===== config.mk =====
export PLATFORM = ihp-sg13g2
export DESIGN_NAME = text_console_ctrl_flat
export DESIGN_NICKNAME = d
export VERILOG_FILES = /design/src/rtl/text_console_ctrl_if.sv /design/src/rtl/text_console_ctrl.sv /design/src/flat_wrapper.sv
export SDC_FILE = /design/constraint.sdc
export NUM_CORES = 1
export LEC_CHECK = 0
export BUFFER_PORTS_ARGS = -buffer_cell sg13g2_buf_1
export CAP_MARGIN = 15
export CORE_MARGIN = 25
export CORE_UTILIZATION = 55
export CTS_CLUSTER_DIAMETER = 30
export DETAILED_ROUTE_END_ITERATION = 8
export GPL_TIMING_DRIVEN = 0
export PLACE_DENSITY = 0.77
export SLEW_MARGIN = 20
export SYNTH_ARGS = -nofsm -noshare
export SYNTH_HDL_FRONTEND = slang
export SYNTH_SLANG_ARGS = --single-unit

===== constraint.sdc =====
create_clock -name clk -period 3.45 [get_ports clk]
set_clock_uncertainty 0.15 [all_clocks]
set_input_delay 0.5175 -clock clk [delete_from_list [all_inputs] [get_ports clk]]
set_output_delay 0.5175 -clock clk [all_outputs]
set_load 0.02 [all_outputs]

===== src/rtl/text_console_ctrl_if.sv =====
// Video-card character-buffer bus: single outstanding access, STB/ACK handshake.
// The controller is the master; the card (or its model) is the slave.
interface text_console_ctrl_if;
  logic        STB;
  logic        WE;
  logic [31:0] ADDR;
  logic [31:0] DAT_O;
  logic [31:0] DAT_I;
  logic        ACK;

  modport master (
    output STB,
    output WE,
    output ADDR,
    output DAT_O,
    input  DAT_I,
    input  ACK
  );

  modport slave (
    input  STB,
    input  WE,
    input  ADDR,
    input  DAT_O,
    output DAT_I,
    output ACK
  );
endinterface


===== src/rtl/text_console_ctrl.sv =====
// Console sequencer: turns a putchar byte stream into character-buffer writes,
// tracking the cursor and doing CR/LF/BS/FF, hardware scroll and clear.
module text_console_ctrl #(
  parameter int          COLS  = 80,
  parameter int          ROWS  = 30,
  parameter logic [7:0]  ATTR  = 8'h00,
  parameter logic [15:0] BLANK = 16'h0000
) (
  input  logic                       clk,
  input  logic                       reset,
  input  logic                       char_valid,
  input  logic [7:0]                 char_data,
  output logic                       char_ready,
  text_console_ctrl_if.master        bus,
  output logic [6:0]                 cursor_x,
  output logic [4:0]                 cursor_y,
  output logic                       busy
);

  localparam logic [11:0] L_COLS     = 12'(COLS);
  localparam logic [11:0] L_LAST     = 12'(COLS * ROWS - 1);
  localparam logic [11:0] L_LAST_ROW = 12'((ROWS - 1) * COLS);
  localparam logic [6:0]  L_XMAX     = 7'(COLS - 1);
  localparam logic [4:0]  L_YMAX     = 5'(ROWS - 1);

  typedef enum logic [2:0] {
    S_IDLE,
    S_PUT,
    S_ERASE,
    S_SCROLL_RD,
    S_SCROLL_WR,
    S_FILL,
    S_CLEAR
  } state_t;

  state_t      r_state;
  logic        r_char_ready;
  logic        r_stb;
  logic        r_we;
  logic [11:0] r_addr;
  logic [15:0] r_dat;
  logic [11:0] r_idx;       // scroll source index, or fill/clear index
  logic [15:0] r_rd;        // cell captured by the last scroll read
  logic [7:0]  r_char;
  logic [6:0]  r_cursor_x;
  logic [4:0]  r_cursor_y;

  logic [11:0] w_cell_addr;
  logic [11:0] w_acc_addr;
  logic [15:0] w_acc_dat;
  logic        w_acc_we;
  logic        w_unused_dat_hi;

  assign w_cell_addr     = 12'(r_cursor_y) * L_COLS + 12'(r_cursor_x);
  assign w_unused_dat_hi = ^bus.DAT_I[31:16];

  // Address/data/direction of the access the current state wants to issue.
  always_comb begin
    w_acc_addr = r_idx;
    w_acc_dat  = BLANK;
    w_acc_we   = 1'b1;
    case (r_state)
      S_PUT: begin
        w_acc_addr = w_cell_addr;
        w_acc_dat  = {ATTR, r_char};
      end
      S_ERASE:     w_acc_addr = w_cell_addr;
      S_SCROLL_RD: w_acc_we   = 1'b0;
      S_SCROLL_WR: begin
        w_acc_addr = r_idx - L_COLS;
        w_acc_dat  = r_rd;
      end
      default: ;
    endcase
  end

  always_ff @(posedge clk) begin
    if (reset) begin
      r_state      <= S_IDLE;
      r_char_ready <= 1'b0;
      r_stb        <= 1'b0;
      r_we         <= 1'b0;
      r_addr       <= 12'd0;
      r_dat        <= 16'd0;
      r_idx        <= 12'd0;
      r_rd         <= 16'd0;
      r_char       <= 8'd0;
      r_cursor_x   <= 7'd0;
      r_cursor_y   <= 5'd0;
    end else begin
      case (r_state)
        S_IDLE: begin
          r_char_ready <= 1'b1;
          if (char_valid && r_char_ready) begin
            case (char_data)
              8'h0D: r_cursor_x <= 7'd0;
              8'h0A: begin
                r_cursor_x <= 7'd0;
                if (r_cursor_y != L_YMAX) begin
                  r_cursor_y <= r_cursor_y + 5'd1;
                end else begin
                  r_idx        <= L_COLS;
                  r_state      <= S_SCROLL_RD;
                  r_char_ready <= 1'b0;
                end
              end
              8'h08: begin
                // Backspace stops at column 0; it never wraps to the previous row.
                if (r_cursor_x != 7'd0) begin
                  r_cursor_x   <= r_cursor_x - 7'd1;
                  r_state      <= S_ERASE;
                  r_char_ready <= 1'b0;
                end
              end
              8'h0C: begin
                r_idx        <= 12'd0;
                r_state      <= S_CLEAR;
                r_char_ready <= 1'b0;
              end
              default: begin
                r_char       <= char_data;
                r_state      <= S_PUT;
                r_char_ready <= 1'b0;
              end
            endcase
          end
        end

        default: begin
          // Raise only once the card has released ACK from the previous access.
          if (!r_stb) begin
            if (!bus.ACK) begin
              r_stb  <= 1'b1;
              r_we   <= w_acc_we;
              r_addr <= w_acc_addr;
              r_dat  <= w_acc_dat;
            end
          end else if (bus.ACK) begin
            r_stb <= 1'b0;
            case (r_state)
              S_PUT: begin
                if (r_cursor_x == L_XMAX) begin
                  r_cursor_x <= 7'd0;
                  if (r_cursor_y == L_YMAX) begin
                    r_idx   <= L_COLS;
                    r_state <= S_SCROLL_RD;
                  end else begin
                    r_cursor_y   <= r_cursor_y + 5'd1;
                    r_state      <= S_IDLE;
                    r_char_ready <= 1'b1;
                  end
                end else begin
                  r_cursor_x   <= r_cursor_x + 7'd1;
                  r_state      <= S_IDLE;
                  r_char_ready <= 1'b1;
                end
              end
              S_ERASE: begin
                r_state      <= S_IDLE;
                r_char_ready <= 1'b1;
              end
              S_SCROLL_RD: begin
                r_rd    <= bus.DAT_I[15:0];
                r_state <= S_SCROLL_WR;
              end
              S_SCROLL_WR: begin
                if (r_idx == L_LAST) begin
                  r_idx   <= L_LAST_ROW;
                  r_state <= S_FILL;
                end else begin
                  r_idx   <= r_idx + 12'd1;
                  r_state <= S_SCROLL_RD;
                end
              end
              S_FILL, S_CLEAR: begin
                if (r_idx == L_LAST) begin
                  if (r_state == S_CLEAR) begin
                    r_cursor_x <= 7'd0;
                    r_cursor_y <= 5'd0;
                  end
                  r_state      <= S_IDLE;
                  r_char_ready <= 1'b1;
                end else begin
                  r_idx <= r_idx + 12'd1;
                end
              end
              default: begin
                r_state      <= S_IDLE;
                r_char_ready <= 1'b1;
              end
            endcase
          end
        end
      endcase
    end
  end

  assign bus.STB    = r_stb;
  assign bus.WE     = r_we;
  assign bus.ADDR   = {20'd0, r_addr};
  assign bus.DAT_O  = {16'd0, r_dat};
  assign char_ready = r_char_ready;
  assign cursor_x   = r_cursor_x;
  assign cursor_y   = r_cursor_y;
  assign busy       = (r_state != S_IDLE);

endmodule


===== src/flat_wrapper.sv =====
// flat-port wrapper written by rule: the top's interface ports become plain ports
module text_console_ctrl_flat 
#(
  parameter int          COLS  = 80,
  parameter int          ROWS  = 30,
  parameter logic [7:0]  ATTR  = 8'h00,
  parameter logic [15:0] BLANK = 16'h0000
)
  (clk, reset, char_valid, char_data, char_ready, cursor_x, cursor_y, busy, bus_STB, bus_WE, bus_ADDR, bus_DAT_O, bus_DAT_I, bus_ACK);
  text_console_ctrl_if bus_i ();
  input  logic clk;
  input  logic reset;
  input  logic char_valid;
  input  logic [7:0] char_data;
  output logic char_ready;
  output logic [6:0] cursor_x;
  output logic [4:0] cursor_y;
  output logic busy;
  output wire logic [$bits(bus_i.STB)-1:0] bus_STB;
  output wire logic [$bits(bus_i.WE)-1:0] bus_WE;
  output wire logic [$bits(bus_i.ADDR)-1:0] bus_ADDR;
  output wire logic [$bits(bus_i.DAT_O)-1:0] bus_DAT_O;
  input wire logic [$bits(bus_i.DAT_I)-1:0] bus_DAT_I;
  input wire logic [$bits(bus_i.ACK)-1:0] bus_ACK;
  assign bus_STB = bus_i.STB;
  assign bus_WE = bus_i.WE;
  assign bus_ADDR = bus_i.ADDR;
  assign bus_DAT_O = bus_i.DAT_O;
  assign bus_i.DAT_I = bus_DAT_I;
  assign bus_i.ACK = bus_ACK;
  text_console_ctrl #(.COLS(COLS), .ROWS(ROWS), .ATTR(ATTR), .BLANK(BLANK)) u_core (.clk(clk), .reset(reset), .char_valid(char_valid), .char_data(char_data), .char_ready(char_ready), .bus(bus_i), .cursor_x(cursor_x), .cursor_y(cursor_y), .busy(busy));
endmodule

* Word level (Yosys, flattened, before mapping)
Index checks and enable logic that the tools add are counted.
Storage, ports and cells: register bits 82, latch bits 0, memory bits (writable) 0, bits in read-only memories 0, input port bits 44, output and inout port bits 80, logic and storage cells 132, memories kept 0
Cells by class: add/subtract/negate cells 6, $mul 1, div/mod/pow operators 0, order comparisons 0, equality and inequality tests 30, shift operators 0, muxes and demuxes 59, bitwise operators 4, reductions and logical operators 21
Operators with widths (count):
- $mux 12 | 9
- $mux 7 | 8
- $mux 5 | 10
- $pmux 12 s2 | 2
- $pmux 12 s3 | 1
- $eq 8x4->1 const B | 4
- $pmux 16 s2 | 1
- $pmux 7 s2 | 2
- $mux 3 | 8
- $pmux 3 s4 | 2
- $ne 3x2->1 const B | 5
- $ne 3x3->1 const B | 5
- $add 12x1->12 const B | 1
- $add 12x7->12 | 1
- $eq 12x12->1 const B | 1
- $sub 12x7->12 const B | 1
- $mux 1 | 11
- $pmux 5 s2 | 1
- $reduce_and 10->1 | 1
- $eq 3x3->1 const B | 3
- $reduce_and 9->1 | 1
- $mul 5x3->8 const B | 1
- $reduce_and 8->1 | 1
- $reduce_or 2->1 | 4
- 25 further kinds | 37

* Depth between registers and ports, before layout
depth after elaboration 7, depth in mapped cells 10, mapped depth without buffers 7

* Worst setup path after synthesis
Ideal clock, no wire load.
path type input -> register, start point input char_data[4], end point register u_core.r_idx[9], setup time 0.126 ns, arrival time 1.503 ns, required time 3.174 ns, slack 1.670 ns, cell stages on the path 8, buffers on the path 2, path through nor4_1 -> nand3b_1 -> o21ai_1 -> a221oi_1 -> buf_2 -> buf_4 -> a21o_1 -> a21oi_1
On the way: word-level cells in the longest chain between the ends 4, elaborated cells on any way between the ends 8, classes of those cells eq/ne: 4; mux: 3; reduce/logical: 1
RTL lines:
- start: declaration | RTL line flat_wrapper.sv:14 | input logic [7:0] char_data;
- $eq 8x4->1 | RTL line text_console_ctrl.sv:95 | case (char_data)
- $pmux 12 s2 | RTL line text_console_ctrl.sv:95
- $mux 12 | RTL line text_console_ctrl.sv:94 | if (char_valid && r_char_ready) begin
- $mux 12 | RTL line text_console_ctrl.sv:91 | case (r_state)
- end signal: assignment | RTL line text_console_ctrl.sv:171 | r_idx <= r_idx + 12'd1;
- end signal: assignment | RTL line text_console_ctrl.sv:184 | r_idx <= r_idx + 12'd1;
- end: declaration | RTL line text_console_ctrl.sv:42 | logic [11:0] r_idx;
Parallel ways exist; a longest one is shown, timed or not. The select of a mux whose other input is x is not followed. A chain may end at the register's enable or synchronous reset.

* Worst setup path in the final report
start point register u_core.r_state[0], end point register u_core.r_idx[7]
On the way: word-level cells in the longest chain between the ends 6, elaborated cells on any way between the ends 20, classes of those cells eq/ne: 10; mux: 4; reduce/logical: 6
RTL lines:
- start: declaration | RTL line text_console_ctrl.sv:36 | state_t r_state;
- start signal: assignment | RTL line text_console_ctrl.sv:79 | r_state <= S_IDLE;
- start signal: assignment | RTL line text_console_ctrl.sv:103 | r_state <= S_SCROLL_RD;
- start signal: assignment | RTL line text_console_ctrl.sv:111 | r_state <= S_ERASE;
- $eq 3x3->1 | RTL line text_console_ctrl.sv:140 | case (r_state)
- $reduce_or 2->1 | RTL line text_console_ctrl.sv:140
- $pmux 12 s3 | RTL line text_console_ctrl.sv:140
- $mux 12 | RTL line text_console_ctrl.sv:138 | end else if (bus.ACK) begin
- $mux 12 | RTL line text_console_ctrl.sv:131 | if (!r_stb) begin
- $mux 12 | RTL line text_console_ctrl.sv:91
Parallel ways exist; a longest one is shown, timed or not. The select of a mux whose other input is x is not followed.

==> flow_summary.json <==
{
  "rsz0062_at_grt": "false",
  "top_usage_layer": "Metal2",
  "worst_slack_ns": 1.12,
  "outcome": "finished, violations left",
  "vias": 5953,
  "num_io_pins": 124,
  "gr-usage-metal3": 0.157,
  "finalHoldViolCount": 0,
  "clock_path_buffers": 2,
  "synth_ff_type": "dfrbpq_1",
  "postCtsSetupRepairBufs": 0,
  "slew_headroom": 0.830,
  "gp_congestion": 0.572,
  "crit_arrival_ns": 2.38,
  "reg2reg_slack_ns": 1.12,
  "io_buffers": 68,
  "cts_htree_levels": 4,
  "maxSlewViolCount": 0,
  "tritoncts": "built",
  "critPathMostFrequentCell": "buf_1",
  "dieArea_um2": 34200,
  "gr-total-overflow": 0,
  "grt_pass1_wl_um": 38900,
  "dieWidth_um": 185,
  "syn_area_um2": 10000,
  "tightest_slew_ns": 0.426,
  "drv_fanout": 1,
  "ir_worst_vdd_uv": 3980,
  "wl_um": 25700,
  "power.leakage_nw": 397,
  "synth.top_cells.by_area": "dfrbpq_1 (40%), a21oi_1 (8.2%), nand2_1 (7.2%)",
  "dp.cells": 967,
  "synth-seq-cells": 82,
  "final_cell_area_um2": 12200,
  "ys_seq_area_frac": 0.401,
  "avgSynthCellArea_um2": 13.6,
  "hpwl_um": 21200,
  "fillers": 930,
  "die_h_um": 185,
  "crit_fanout": 8,
  "cts-resized-gates": 0,
  "ys_types": 38,
  "core_area_um2": 17800,
  "grt_max_degree": 17,
  "clock-root-buffer": "buf_4",
  "synth_warnings": 1,
  "cp-end-kind": "flip-flop",
  "hp-class": "reg2reg",
  "avgViaCountPerCell": 5.96,
  "required_ns": 3.50,
  "postSynthCellCount": 735,
  "metal2_usage": 0.252,
  "drv_cap": 0,
  "fin_crit_ns": 2.33,
  "syn2layout_area_growth_pct": 21.5,
  "num_antenna_cells": 0,
  "instances_no_fill": 998,
  "crit_family": "buffers and inverters",
  "violations": "max-fanout violations",
  "layout-drive-gt1-share": 0.0421,
  "fmax_ghz": 0.429,
  "setup_viol": 0,
  "drtAntennaViolNets": 0,
  "dr.pass1.iters": 5,
  "critical_path_class": "reg2reg",
  "crit_path_max_incr_delay_ns": 0.25,
  "cts_hold_buffers": 0,
  "row_count": 35,
  "pre_cts_slack_ns": 1.08,
  "clock_latency_ns": 0.34,
  "worst_path_max_delay_cell": "a221oi_1",
  "clkSinkCount": 82,
  "wl_per_cell_um": 25.8,
  "nNetsFinal": 1030,
  "place_area_um2": 11700,
  "tns_ns": 0,
  "finalCritPeriodShare": 0.676,
  "drtIter0Drc": 546,
  "grt_pass1_vias": 5647,
  "final-seq-area_um2": 4020,
  "metal4_usage": 0.00383,
  "synth_top_area_share": 0.401,
  "drc_errors": 0,
  "synth_top_area_cell": "dfrbpq_1",
  "path_buf_inv": 7,
  "power_density_nw_per_um2": 182,
  "grt_util_all_layers": 0.101,
  "tapCellCount": 0,
  "multiInputGateArea_um2": 4980,
  "path_cells": "buf_8 -> buf_1 -> nor3_2 -> buf_1 -> inv_2 -> nor2_2 -> o21ai_1 -> a221oi_1 -> buf_2 -> buf_8 -> buf_1 -> nand4_1 -> a21oi_1",
  "start_util": 0.563,
  "antenna_found_initial": 0,
  "cp-start-kind": "flip-flop",
  "cts_buffers": 17,
  "cts.clk_slew.worst_paths_ns": 0.04
}
## final timing paths
path | end | startpoint | depth (start not counted)
worst min-delay path | u_core.r_dat[11] | u_core.r_dat[11] | 2
worst min register to register | u_core.r_dat[11] | u_core.r_dat[11] | 2
worst max-delay path | u_core.r_idx[7] | u_core.r_state[0] | 13
worst max register to register | u_core.r_idx[7] | u_core.r_state[0] | 13
## where the power goes
group / switching, W / internal, W
combinational: 0.000162 / 0.0000844
clock: 0.000277 / 0.000362
sequential: 0.00000918 / 0.00132
total: 0.000449 / 0.00176
## cells in the mapped netlist (all sizes together), types with 5 or more instances
| cell | instances |
|---|---|
| buf | 104 |
| nand2 | 100 |
| a21oi | 91 |
| dfrbpq | 82 |
| nor2 | 60 |
| o21ai | 38 |
| nor3 | 33 |
| inv | 31 |
| nand3 | 29 |
| a221oi | 25 |
| a21o | 20 |
| and2 | 20 |
| mux2 | 12 |
| nand2b | 12 |
| nand4 | 10 |
| nor4 | 10 |
| nand3b | 8 |
| nor2b | 8 |
| a22oi | 6 |
| and3 | 6 |
| and4 | 5 |
| or2 | 5 |
| or3 | 5 |
| xnor2 | 5 |
| xor2 | 5 |
## metal layers
metal	part of all wire	wire, um	up-vias
Metal1	-	-	2951
Metal2	0.48	12400	2656
Metal3	0.44	11400	333
Metal4	0.072	1860	13
Metal5	0.0023	60	-
## worst register-to-register path, stage delays in order (launching register included)
cell and delay, ns:
dfrbpq_1 0.19, buf_8 0.08, buf_1 0.16, nor3_2 0.17, buf_1 0.22, inv_2 0.08
nor2_2 0.10, o21ai_1 0.13, a221oi_1 0.25, buf_2 0.15, buf_8 0.08, buf_1 0.16
nand4_1 0.17, a21oi_1 0.11
## cells in the final DEF (no fill, tap or decap), types with 6 or more instances in the layout
cell      synthesis  routed
a22oi_1           6       6
and2_1           20      20
nand3b_1          8       8
buf_8             2      18
a21oi_1          90      90
a221oi_1         25      25
nor4_1            9       9
mux2_1           12      12
tielo             1      36
nor3_1           32      32
tiehi             1      82
o21ai_1          38      38
a21o_1           20      20
nand4_1          10      10
nor2_1           58      58
nand3_1          29      29
buf_1            86     202
nand2_1         100     100
inv_1            30      44
and3_1            6       6
nand2b_1         12      12
nor2b_1           7       7
dfrbpq_1         82      82
buf_2            13      13
## stage by stage
step	hold slack, ns	util	total power, W
final	0.144	0.684	0.00221
after global placement	0.132	0.638	0.00156
after floorplan	0.128	-	0.00150
after detailed placement	0.137	0.658	0.00158
after global routing	0.159	0.684	0.00229
after CTS	0.147	0.684	0.00221
## area by class of cell
class                           instances  share of cell area
Clock buffer                           17              0.0322
Tie cell                              118              0.0704
Inverter                               31              0.0140
Buffer                                104              0.0684
Timing Repair Buffer                  116              0.0692
Multi-Input combinational cell        516               0.409
Sequential cell                        82               0.330
Clock inverter                         14             0.00626
## kinds of logic after synthesis
group	synth area share
buffers and inverters	0.100
AO/OA/AOI/OAI	0.185
AND/OR/NAND/NOR	0.272
other	0.00145
flip-flops	0.401
XOR/XNOR	0.0145
multiplexers	0.0255
## state kept, by name (all words and copies together), names as in the netlist
signal / count
u_core.cursor_x: 7
u_core.r_state: 3
u_core.r_char: 8
u_core.r_rd: 16
u_core.r_addr: 12
u_core.r_idx: 12
u_core.char_ready: 1
u_core.r_dat: 16
u_core.bus.WE: 1
u_core.cursor_y: 5
u_core.bus.STB: 1
(Power assumes the default switching activity.)
